File: src/rtl/delay_tap_stage.sv
// Feedback delay stage: one read and one write handshake with the delay-line
// allocator per input sample, then a dry/wet mix of input and delayed sample.
module delay_tap_stage #(
  parameter int data_width     = 16,
  parameter int timeout_cycles = 255
) (
  input  logic                  clk,
  input  logic                  reset,
  input  logic                  enable,
  input  logic [data_width-1:0] sample_in,
  input  logic                  sample_in_valid,
  output logic                  sample_in_ready,
  output logic [data_width-1:0] sample_out,
  output logic                  sample_out_valid,
  input  logic [data_width-1:0] cfg_handle,
  input  logic [data_width-1:0] cfg_feedback,
  input  logic [data_width-1:0] cfg_dry,
  input  logic [data_width-1:0] cfg_wet,
  input  logic [data_width-1:0] cfg_delay_inc,
  input  logic                  cfg_write,
  output logic                  read_req,
  output logic                  write_req,
  output logic [data_width-1:0] read_handle,
  output logic [data_width-1:0] write_handle,
  output logic [data_width-1:0] write_data,
  output logic [data_width-1:0] write_inc,
  input  logic [data_width-1:0] read_data,
  input  logic                  read_valid,
  input  logic                  write_ack,
  input  logic                  invalid_read,
  input  logic                  invalid_write,
  output logic                  error
);

  localparam int SW = data_width + 2;
  localparam int PW = 2 * data_width;
  localparam int CW = $clog2(timeout_cycles + 1);
  localparam logic [CW-1:0] CNT_LAST = CW'(timeout_cycles - 1);
  localparam logic signed [SW-1:0] MAX_S = SW'((2 ** (data_width - 1)) - 1);
  localparam logic signed [SW-1:0] MIN_S = SW'(-(2 ** (data_width - 1)));
  localparam logic [data_width-1:0] GAIN_ONE = data_width'(16384);

  typedef enum logic [2:0] {
    IDLE, RD, RD_WAIT, WR, WR_WAIT, MIX, OUT
  } state_t;

  // Q2.14 product, kept at full precision until the arithmetic shift
  function automatic logic signed [SW-1:0] scale(
    input logic signed [data_width-1:0] a,
    input logic signed [data_width-1:0] g
  );
    logic signed [PW-1:0] p;
    p = PW'(a) * PW'(g);
    return SW'(p >>> 14);
  endfunction

  function automatic logic signed [data_width-1:0] sat(
    input logic signed [SW-1:0] v
  );
    if (v > MAX_S) return MAX_S[data_width-1:0];
    if (v < MIN_S) return MIN_S[data_width-1:0];
    return v[data_width-1:0];
  endfunction

  state_t state_q, state_d;
  logic signed [data_width-1:0] x_q, x_d;
  logic signed [data_width-1:0] d_q, d_d;
  logic signed [data_width-1:0] y_q, y_d;
  logic                         fault_q, fault_d;
  logic                         error_q, error_d;
  logic [CW-1:0]                cnt_q, cnt_d;
  logic [data_width-1:0]        sample_out_q, sample_out_d;
  logic                         sample_out_valid_q, sample_out_valid_d;

  logic [data_width-1:0] sh_handle_q, sh_handle_d, act_handle_q, act_handle_d;
  logic [data_width-1:0] sh_fb_q, sh_fb_d, act_fb_q, act_fb_d;
  logic [data_width-1:0] sh_dry_q, sh_dry_d, act_dry_q, act_dry_d;
  logic [data_width-1:0] sh_wet_q, sh_wet_d, act_wet_q, act_wet_d;
  logic [data_width-1:0] sh_inc_q, sh_inc_d, act_inc_q, act_inc_d;

  logic signed [SW-1:0]         fb_term, dry_term, wet_term;
  logic signed [data_width-1:0] wdata_s, mix_s;

  always_comb begin
    fb_term  = scale(d_q, $signed(act_fb_q));
    dry_term = scale(x_q, $signed(act_dry_q));
    // A faulted sample takes the dry path only
    wet_term = fault_q ? '0 : scale(d_q, $signed(act_wet_q));
    wdata_s  = sat(SW'(x_q) + fb_term);
    mix_s    = sat(dry_term + wet_term);
  end

  // Ready stays low through the output pulse cycle
  assign sample_in_ready  = (state_q == IDLE) && !sample_out_valid_q;
  assign read_req         = enable && (state_q == RD);
  assign write_req        = enable && (state_q == WR);
  assign read_handle      = act_handle_q;
  assign write_handle     = act_handle_q;
  assign write_data       = wdata_s;
  assign write_inc        = act_inc_q;
  assign sample_out       = sample_out_q;
  assign sample_out_valid = sample_out_valid_q;
  assign error            = error_q;

  always_comb begin
    state_d            = state_q;
    x_d                = x_q;
    d_d                = d_q;
    y_d                = y_q;
    fault_d            = fault_q;
    error_d            = error_q;
    cnt_d              = cnt_q;
    sample_out_d       = sample_out_q;
    sample_out_valid_d = 1'b0;
    sh_handle_d        = sh_handle_q;
    sh_fb_d            = sh_fb_q;
    sh_dry_d           = sh_dry_q;
    sh_wet_d           = sh_wet_q;
    sh_inc_d           = sh_inc_q;
    act_handle_d       = act_handle_q;
    act_fb_d           = act_fb_q;
    act_dry_d          = act_dry_q;
    act_wet_d          = act_wet_q;
    act_inc_d          = act_inc_q;

    if (enable) begin
      if (cfg_write) begin
        sh_handle_d = cfg_handle;
        sh_fb_d     = cfg_feedback;
        sh_dry_d    = cfg_dry;
        sh_wet_d    = cfg_wet;
        sh_inc_d    = cfg_delay_inc;
      end

      unique case (state_q)
        IDLE: begin
          if (sample_in_valid && sample_in_ready) begin
            x_d          = $signed(sample_in);
            d_d          = '0;
            fault_d      = 1'b0;
            act_handle_d = sh_handle_q;
            act_fb_d     = sh_fb_q;
            act_dry_d    = sh_dry_q;
            act_wet_d    = sh_wet_q;
            act_inc_d    = sh_inc_q;
            state_d      = RD;
          end
        end
        RD: begin
          cnt_d   = '0;
          state_d = RD_WAIT;
        end
        RD_WAIT: begin
          // A response in the timeout cycle still counts as success
          if (read_valid) begin
            d_d     = $signed(read_data);
            state_d = WR;
          end else if (invalid_read || (cnt_q == CNT_LAST)) begin
            d_d     = '0;
            fault_d = 1'b1;
            error_d = 1'b1;
            state_d = MIX;
          end else begin
            cnt_d = cnt_q + CW'(1);
          end
        end
        WR: begin
          cnt_d   = '0;
          state_d = WR_WAIT;
        end
        WR_WAIT: begin
          if (write_ack) begin
            state_d = MIX;
          end else if (invalid_write || (cnt_q == CNT_LAST)) begin
            fault_d = 1'b1;
            error_d = 1'b1;
            state_d = MIX;
          end else begin
            cnt_d = cnt_q + CW'(1);
          end
        end
        MIX: begin
          y_d     = mix_s;
          state_d = OUT;
        end
        OUT: begin
          sample_out_d       = y_q;
          sample_out_valid_d = 1'b1;
          state_d            = IDLE;
        end
        default: state_d = IDLE;
      endcase
    end
  end

  always_ff @(posedge clk) begin
    if (reset) begin
      state_q            <= IDLE;
      x_q                <= '0;
      d_q                <= '0;
      y_q                <= '0;
      fault_q            <= 1'b0;
      error_q            <= 1'b0;
      cnt_q              <= '0;
      sample_out_q       <= '0;
      sample_out_valid_q <= 1'b0;
      sh_handle_q        <= '0;
      sh_fb_q            <= '0;
      sh_dry_q           <= GAIN_ONE;
      sh_wet_q           <= '0;
      sh_inc_q           <= '0;
      act_handle_q       <= '0;
      act_fb_q           <= '0;
      act_dry_q          <= GAIN_ONE;
      act_wet_q          <= '0;
      act_inc_q          <= '0;
    end else begin
      state_q            <= state_d;
      x_q                <= x_d;
      d_q                <= d_d;
      y_q                <= y_d;
      fault_q            <= fault_d;
      error_q            <= error_d;
      cnt_q              <= cnt_d;
      sample_out_q       <= sample_out_d;
      sample_out_valid_q <= sample_out_valid_d;
      sh_handle_q        <= sh_handle_d;
      sh_fb_q            <= sh_fb_d;
      sh_dry_q           <= sh_dry_d;
      sh_wet_q           <= sh_wet_d;
      sh_inc_q           <= sh_inc_d;
      act_handle_q       <= act_handle_d;
      act_fb_q           <= act_fb_d;
      act_dry_q          <= act_dry_d;
      act_wet_q          <= act_wet_d;
      act_inc_q          <= act_inc_d;
    end
  end

endmodule
File: config.mk
export PLATFORM = asap7
export DESIGN_NAME = delay_tap_stage
export DESIGN_NICKNAME = d
export VERILOG_FILES = /design/src/rtl/delay_tap_stage.sv
export SDC_FILE = /design/constraint.sdc
export NUM_CORES = 2
export LEC_CHECK = 0
export ABC_AREA = 1
export BUFFER_PORTS_ARGS = -buffer_cell BUFx2_ASAP7_75t_R
export CORE_AREA = 1 1 39.7 39.9
export CORNER = BC
export CTS_CLUSTER_SIZE = 28
export DETAILED_ROUTE_END_ITERATION = 10
export DIE_AREA = 0 0 40.7 40.9
export PLACE_DENSITY_LB_ADDON = 0.2
export REMOVE_ABC_BUFFERS = 1
export SYNTH_ARGS = -nofsm -noshare
export SYNTH_HDL_FRONTEND = slang
export SYNTH_SLANG_ARGS = --single-unit
File: constraint.sdc
# times in ps, capacitances in fF
create_clock -name clk -period 870 [get_ports clk]
set_input_delay 130.5 -clock clk [delete_from_list [all_inputs] [get_ports clk]]
set_output_delay 130.5 -clock clk [all_outputs]
set_load 1 [all_outputs]
# Word-level counts from Yosys, hierarchy flattened
# Index checks and enable logic that the tools add are counted.
[op_classes]
n_addsub = 3
multipliers = 3
div = 0
n_lt_le_gt_ge = 4
n_eq_ne = 16
shift = 0
muxes = 38
n_bitwise = 1
reduce_logical = 23
[op_table]
columns = ["cell", "n"]
rows = [
  ["$mux 16", 11],
  ["$mul 16x16->32", 3],
  ["$gt 18x16->1 const B", 2],
  ["$lt 18x16->1 const B", 2],
  ["$mux 8", 4],
  ["$pmux 16 s2", 1],
  ["$pmux 8 s3", 1],
  ["$add 16x18->18", 1],
  ["$add 18x18->18", 1],
  ["$mux 18", 1],
  ["$pmux 3 s6", 1],
  ["$mux 3", 5],
  ["$mux 1", 12],
  ["$ne 2x2->1 const B", 6],
  ["$reduce_and 6->1", 2],
  ["$eq 3x3->1 const B", 3],
  ["$add 8x1->8 const B", 1],
  ["$eq 8x8->1 const B", 1],
  ["$reduce_and 4->1", 2],
  ["$reduce_and 7->1", 1],
  ["$eq 3x2->1 const B", 2],
  ["$ne 3x3->1 const B", 2],
  ["$reduce_and 2->1", 3],
  ["$reduce_bool 3->1", 2],
  ["12 further kinds", 18],
]
[totals]
regBits = 238
latchBits = 0
ramBits = 0
rom_bits = 0
mem_count = 0

# Depth between registers and ports, before layout
[depth]
ltp_word = 8
ltp_mapped = 44
mapped_depth_nobuf = 41

# Least setup slack after synthesis
# No wires, ideal clock.
[synth_path]
path_type = "reg2out"
startpoint = "reg d_q[2]"
endpoint = "out write_data[10]"
arrival_time_ps = 792.0
required_time_ps = 739.5
slack_ps = -52.5
stages_incl_launch_ff = 39
cell_sequence = "DFFHQNx1 BUFx2 BUFx2 BUFx2 NOR2x1 FAx1 INVx1 FAx1 INVx1 XOR2x2 FAx1 INVx1 FAx1 INVx1 FAx1 AND2x2 NOR2x1 AND2x2 (+3 left out) NAND2x1 FAx1 FAx1 INVx1 FAx1 INVx1 OAI21x1 AOI21x1 NAND2x1 AOI21x1 NAND2x1 NOR2x1 NOR2x1 AOI21x1 OAI21x1 NAND2x2 BUFx5 OAI21x1"
[synth_between]
elab_chain_len = 7
word_cells_on_any_way = 10
cone_classes = "add/sub (1); mul (1); order compare (2); mux (6)"
[synth_lines]
columns = ["item", "line", "rtl"]
rows = [
  ["from (decl)", "67", "logic signed [data_width-1:0] d_q, d_d;"],
  ["from (signal assigned)", "200", "d_q <= '0;"],
  ["from (signal assigned)", "220", "d_q <= d_d;"],
  ["$mul 16x16->32 (*)", "53", "p = PW'(a) * PW'(g);"],
  ["$add 16x18->18 (*)", "89", "wdata_s = sat(SW'(x_q) + fb_term);"],
  ["$lt 18x16->1", "61", "if (v < MIN_S) return MIN_S[data_width-1:0];"],
  ["$mux 1 (2 in series)", "61", ""],
  ["$mux 16", "62", "return v[data_width-1:0];"],
  ["$mux 16 (*)", "61", ""],
  ["to (decl)", "25", "output logic [data_width-1:0] write_data,"],
]
# Every way passes the cells marked *; elsewhere a longest branch is shown, timed or not. The select of a mux whose other input is x is not followed.

# Worst setup path after layout
[layout_path]
startpoint = "reg act_fb_q[12]"
endpoint = "out write_data[12]"
[layout_between]
elab_chain_len = 7
word_cells_on_any_way = 10
cone_classes = "add/sub (1); mul (1); order compare (2); mux (6)"
[layout_lines]
columns = ["item", "line", "rtl"]
rows = [
  ["from (decl)", "76", "logic [data_width-1:0] sh_fb_q, sh_fb_d, act_fb_q, act_fb_d;"],
  ["from (signal assigned)", "233", "act_fb_q <= act_fb_d;"],
  ["$mul 16x16->32 (*)", "53", ""],
  ["$add 16x18->18 (*)", "89", ""],
  ["$lt 18x16->1", "61", ""],
  ["$mux 1 (2 in series)", "61", ""],
  ["$mux 16", "62", ""],
  ["$mux 16 (*)", "61", ""],
]
# Marks and branches as above.

==> out/summary.json <==
{
  "outcome": {"value": "complete, but fails checks"},
  "failing_checks": {"value": "max-slew violations, negative setup slack"},
  "postSynthCellCount": {"value": 5668},
  "crit_path_end_kind": {"value": "primary output"},
  "min_clock_period_post_route": {"value": 943, "unit": "ps"},
  "grt_first_pass_wirelength": {"value": 21.6, "unit": "mm"},
  "max_cap_violations": {"value": 0},
  "post_layout_nonfiller_instances": {"value": 6361},
  "globalRouteTotalUtil": {"value": 10.1, "unit": "%"},
  "place_congestion": {"value": 0.609},
  "clkTransAtPathRegs": {"value": 16, "unit": "ps"},
  "timing.critical_path.fanout_max": {"value": 7},
  "synth.yosys.warnings": {"value": 1},
  "numCtsBuffers": {"value": 16},
  "rr_startpoint": {"value": "d_q[8]"},
  "number_of_i_o_pins": {"value": 206},
  "num_vias": {"value": 41900},
  "power-per-cell-area": {"value": 4740, "unit": "nW/um^2"},
  "dr.pass1.iters": {"value": 4},
  "port_buffers": {"value": 205},
  "synthToLayoutAreaGrowth": {"value": 8.44, "unit": "%"},
  "post_route_cells_drive_above_1_share": {"value": 28.9, "unit": "%"},
  "r2r_cells": {"value": 40},
  "tritoncts_clock_tree": {"value": "done"},
  "hpwl": {"value": 11.7, "unit": "mm"},
  "worst_path_largest_cell_delay": {"value": 52, "unit": "ps"},
  "layout_commonest_cell": {"value": "INVx1_ASAP7_75t_R"},
  "postSynthRegisterBits": {"value": 238},
  "cp.depth": {"value": 34},
  "worstSetupPathType": {"value": "reg2out"},
  "avgRoutedWirePerCell": {"value": 2.15, "unit": "um"},
  "htree_num_levels": {"value": 1},
  "layout.core_utilization": {"value": 44.1, "unit": "%"},
  "grt-ovfl-total": {"value": 0},
  "crit_path_start_kind": {"value": "flop"},
  "reg_to_reg_slack_setup": {"value": 37, "unit": "ps"},
  "worstMarginPinSlew": {"value": 337, "unit": "ps"},
  "cpLargestDelayFamily": {"value": "adder cells"},
  "core.rowCount": {"value": 143},
  "setup_slack": {"value": -73.1, "unit": "ps"},
  "hold_buffers": {"value": 0},
  "cts_sinks": {"value": 238},
  "wirelength": {"value": 13.7, "unit": "mm"},
  "starting_utilization_of_the_core_area": {"value": 40.7, "unit": "%"},
  "clock-root-buffer": {"value": "BUFx8_ASAP7_75t_R"},
  "die_area": {"value": 1660, "unit": "um^2"},
  "worst_path_arrival": {"value": 813, "unit": "ps"},
  "maxSlewViolCount": {"value": 42},
  "rr_endpoint": {"value": "y_q[12]"},
  "first_global_vias": {"value": 40200},
  "antenna_left": {"value": 0},
  "sequential_area_share_after_synthesis": {"value": 11.4, "unit": "%"},
  "vias_cell": {"value": 6.58},
  "grt_start_max_net_pins": {"value": 123},
  "postSynthAreaPerCell": {"value": 0.107, "unit": "um^2"},
  "skew": {"value": 7.12, "unit": "ps"},
  "timing.slew.headroom": {"value": -5.29, "unit": "%"},
  "timing.hold.ws": {"value": 35.6, "unit": "ps"},
  "most-common-layout-cells": {"value": "INVx1_ASAP7_75t_R, NOR2x1_ASAP7_75t_R, FAx1_ASAP7_75t_R"},
  "cell_with_the_largest_stage_delay_on_the_worst_path": {"value": "DFFHQNx2_ASAP7_75t_R"},
  "static-leakage-power": {"value": 488, "unit": "nW"},
  "drc_errors": {"value": 0},
  "die_height": {"value": 40.9, "unit": "um"},
  "initialDrtViolationCount": {"value": 933},
  "finalHoldViolCount": {"value": 0},
  "synth_async_sr_flop_share": {"value": 0, "unit": "%"},
  "timing.critical_path.required": {"value": 740, "unit": "ps"},
  "clk_path_buf_depth": {"value": 3},
  "synth.distinct_cells": {"value": 44},
  "clock_latency": {"value": 70, "unit": "ps"},
  "clock.fmax": {"value": 1060, "unit": "MHz"},
  "endpoint": {"value": "write_data[12]"},
  "fin_nets": {"value": 6811},
  "die_width": {"value": 40.7, "unit": "um"},
  "setup-violations-final": {"value": 16},
  "cp_num_buf_inv": {"value": 11},
  "min_period_over_period": {"value": 108, "unit": "%"},
  "unrepaired_setup_endpoints_after_global_routing": {"value": "true"},
  "ys_dominant_reg_cell": {"value": "DFFHQNx1_ASAP7_75t_R"},
  "netlist_area": {"value": 608, "unit": "um^2"},
  "critical-path-top-cell-by-count": {"value": "INVx1_ASAP7_75t_R"},
  "design.core.area": {"value": 1490, "unit": "um^2"},
  "placedCellCount": {"value": 6231},
  "p_total": {"value": 3.12, "unit": "mW"},
  "vdd_drop_max": {"value": 2.30, "unit": "mV"},
  "fin_setup_tns": {"value": -1098, "unit": "ps"},
  "hp-class": {"value": "reg2reg"},
  "antenna-diode-count": {"value": 0},
  "startpoint": {"value": "act_fb_q[12]"}
}
==> power breakdown <==
part	leakage (nW)	switching, mW	internal [mW]
Combinational	442	1.26	0.985
Sequential	39.2	0.0418	0.455
Clock	6.61	0.176	0.204
Total	488	1.48	1.64
==> Yosys cell counts (12+ instances only) <==
library cell / instances / area share [%]
AO32x1_ASAP7_75t_R: 15 / 0.29
NOR2x2_ASAP7_75t_R: 13 / 0.31
OA211x2_ASAP7_75t_R: 25 / 0.48
NAND2x1_ASAP7_75t_R: 214 / 3.1
OA21x2_ASAP7_75t_R: 346 / 5.8
AO21x1_ASAP7_75t_R: 194 / 2.8
BUFx3_ASAP7_75t_R: 16 / 0.23
AND2x2_ASAP7_75t_R: 215 / 3.1
NAND2x2_ASAP7_75t_R: 12 / 0.29
FAx1_ASAP7_75t_R: 697 / 23
OR2x2_ASAP7_75t_R: 23 / 0.33
NOR2x1_ASAP7_75t_R: 955 / 14
NAND3x1_ASAP7_75t_R: 22 / 0.58
AOI21x1_ASAP7_75t_R: 193 / 3.7
AND3x1_ASAP7_75t_R: 45 / 0.65
DFFHQNx1_ASAP7_75t_R: 238 / 11
INVx1_ASAP7_75t_R: 1547 / 11
MAJx2_ASAP7_75t_R: 23 / 0.50
XOR2x2_ASAP7_75t_R: 352 / 9.3
BUFx2_ASAP7_75t_R: 252 / 3.0
OAI21x1_ASAP7_75t_R: 148 / 2.8
XNOR2x2_ASAP7_75t_R: 53 / 1.4
==> sequential cells by signal, summed over array words and instances (netlist names) <==
register	cells
act_dry_q	16
act_fb_q	16
act_wet_q	16
d_q	16
read_handle	16
sample_out	16
sh_dry_q	16
sh_fb_q	16
sh_handle_q	16
sh_inc_q	16
sh_wet_q	16
write_inc	16
x_q	16
y_q	16
cnt_q	8
state_q	3
error	1
fault_q	1
sample_out_valid	1
==> area by class of cell <==
class / instances / area, um^2
fill: 8043 / 834
multi-input combinational: 3600 / 451
clock buffer: 23 / 6.14
sequential: 238 / 69.6
timing repair buffer: 582 / 52.3
inverter: 1555 / 68.3
clock inverter: 5 / 1.22
tap: 358 / 10.4
==> timing repair <==
action | in CTS | in global routing
cloned | 2 | 4
resized for setup | 66 | 49
setup buffers | 64 | 33
setup endpoints to repair | 32 | 32
pin swaps | 74 | 73
==> cells by family (layout without fill, tap and decap cells) <==
group                    after synthesis  after routing  synth area share [%]
AO/OA/AOI/OAI                        943            944                  16.5
XOR/XNOR                             413            413                  10.9
adder cells (fa/ha/maj)              720            720                  23.9
flip-flops                           238            238                  11.4
AND/OR/NAND/NOR                     1522           1523                  22.6
buffers and inverters               1832           2165                  14.7
==> worst min-delay path by stage <==
stage / from / endpoint / slack [ps] / depth (start not counted)
finish: sh_fb_q[15] / sh_fb_q[15] / 36 / 1
global placement: sh_fb_q[13] / sh_fb_q[13] / 35 / 1
CTS: sh_fb_q[15] / sh_fb_q[15] / 36 / 1
detailed placement: sh_wet_q[0] / sh_wet_q[0] / 36 / 1
global route: sh_dry_q[2] / sh_dry_q[2] / 36 / 1
floorplan: sh_dry_q[15] / sh_dry_q[15] / 34 / 1
==> routing by layer <==
layer	up-vias	wire [um]	part of all wire, %	global-route usage (%)
M5	0	200	1.5	0.919
M3	1938	6920	51	21.1
M6	0	0	0	0
M7	-	0	0	0
M1	15600	-	-	-
M4	111	1170	8.6	2.00
M2	24200	5410	39	24.8
==> per-stage QoR <==
stage	setup WS (ps)	area, um^2
3_5_place_dp	-37.0	638
4_1_cts	-84.5	654
2_1_floorplan	-101	587
5_1_grt	-115	659
6_report	-73.1	659
3_3_place_gp	-33.8	638
No activity file was read; power rests on OpenSTA's default activity.
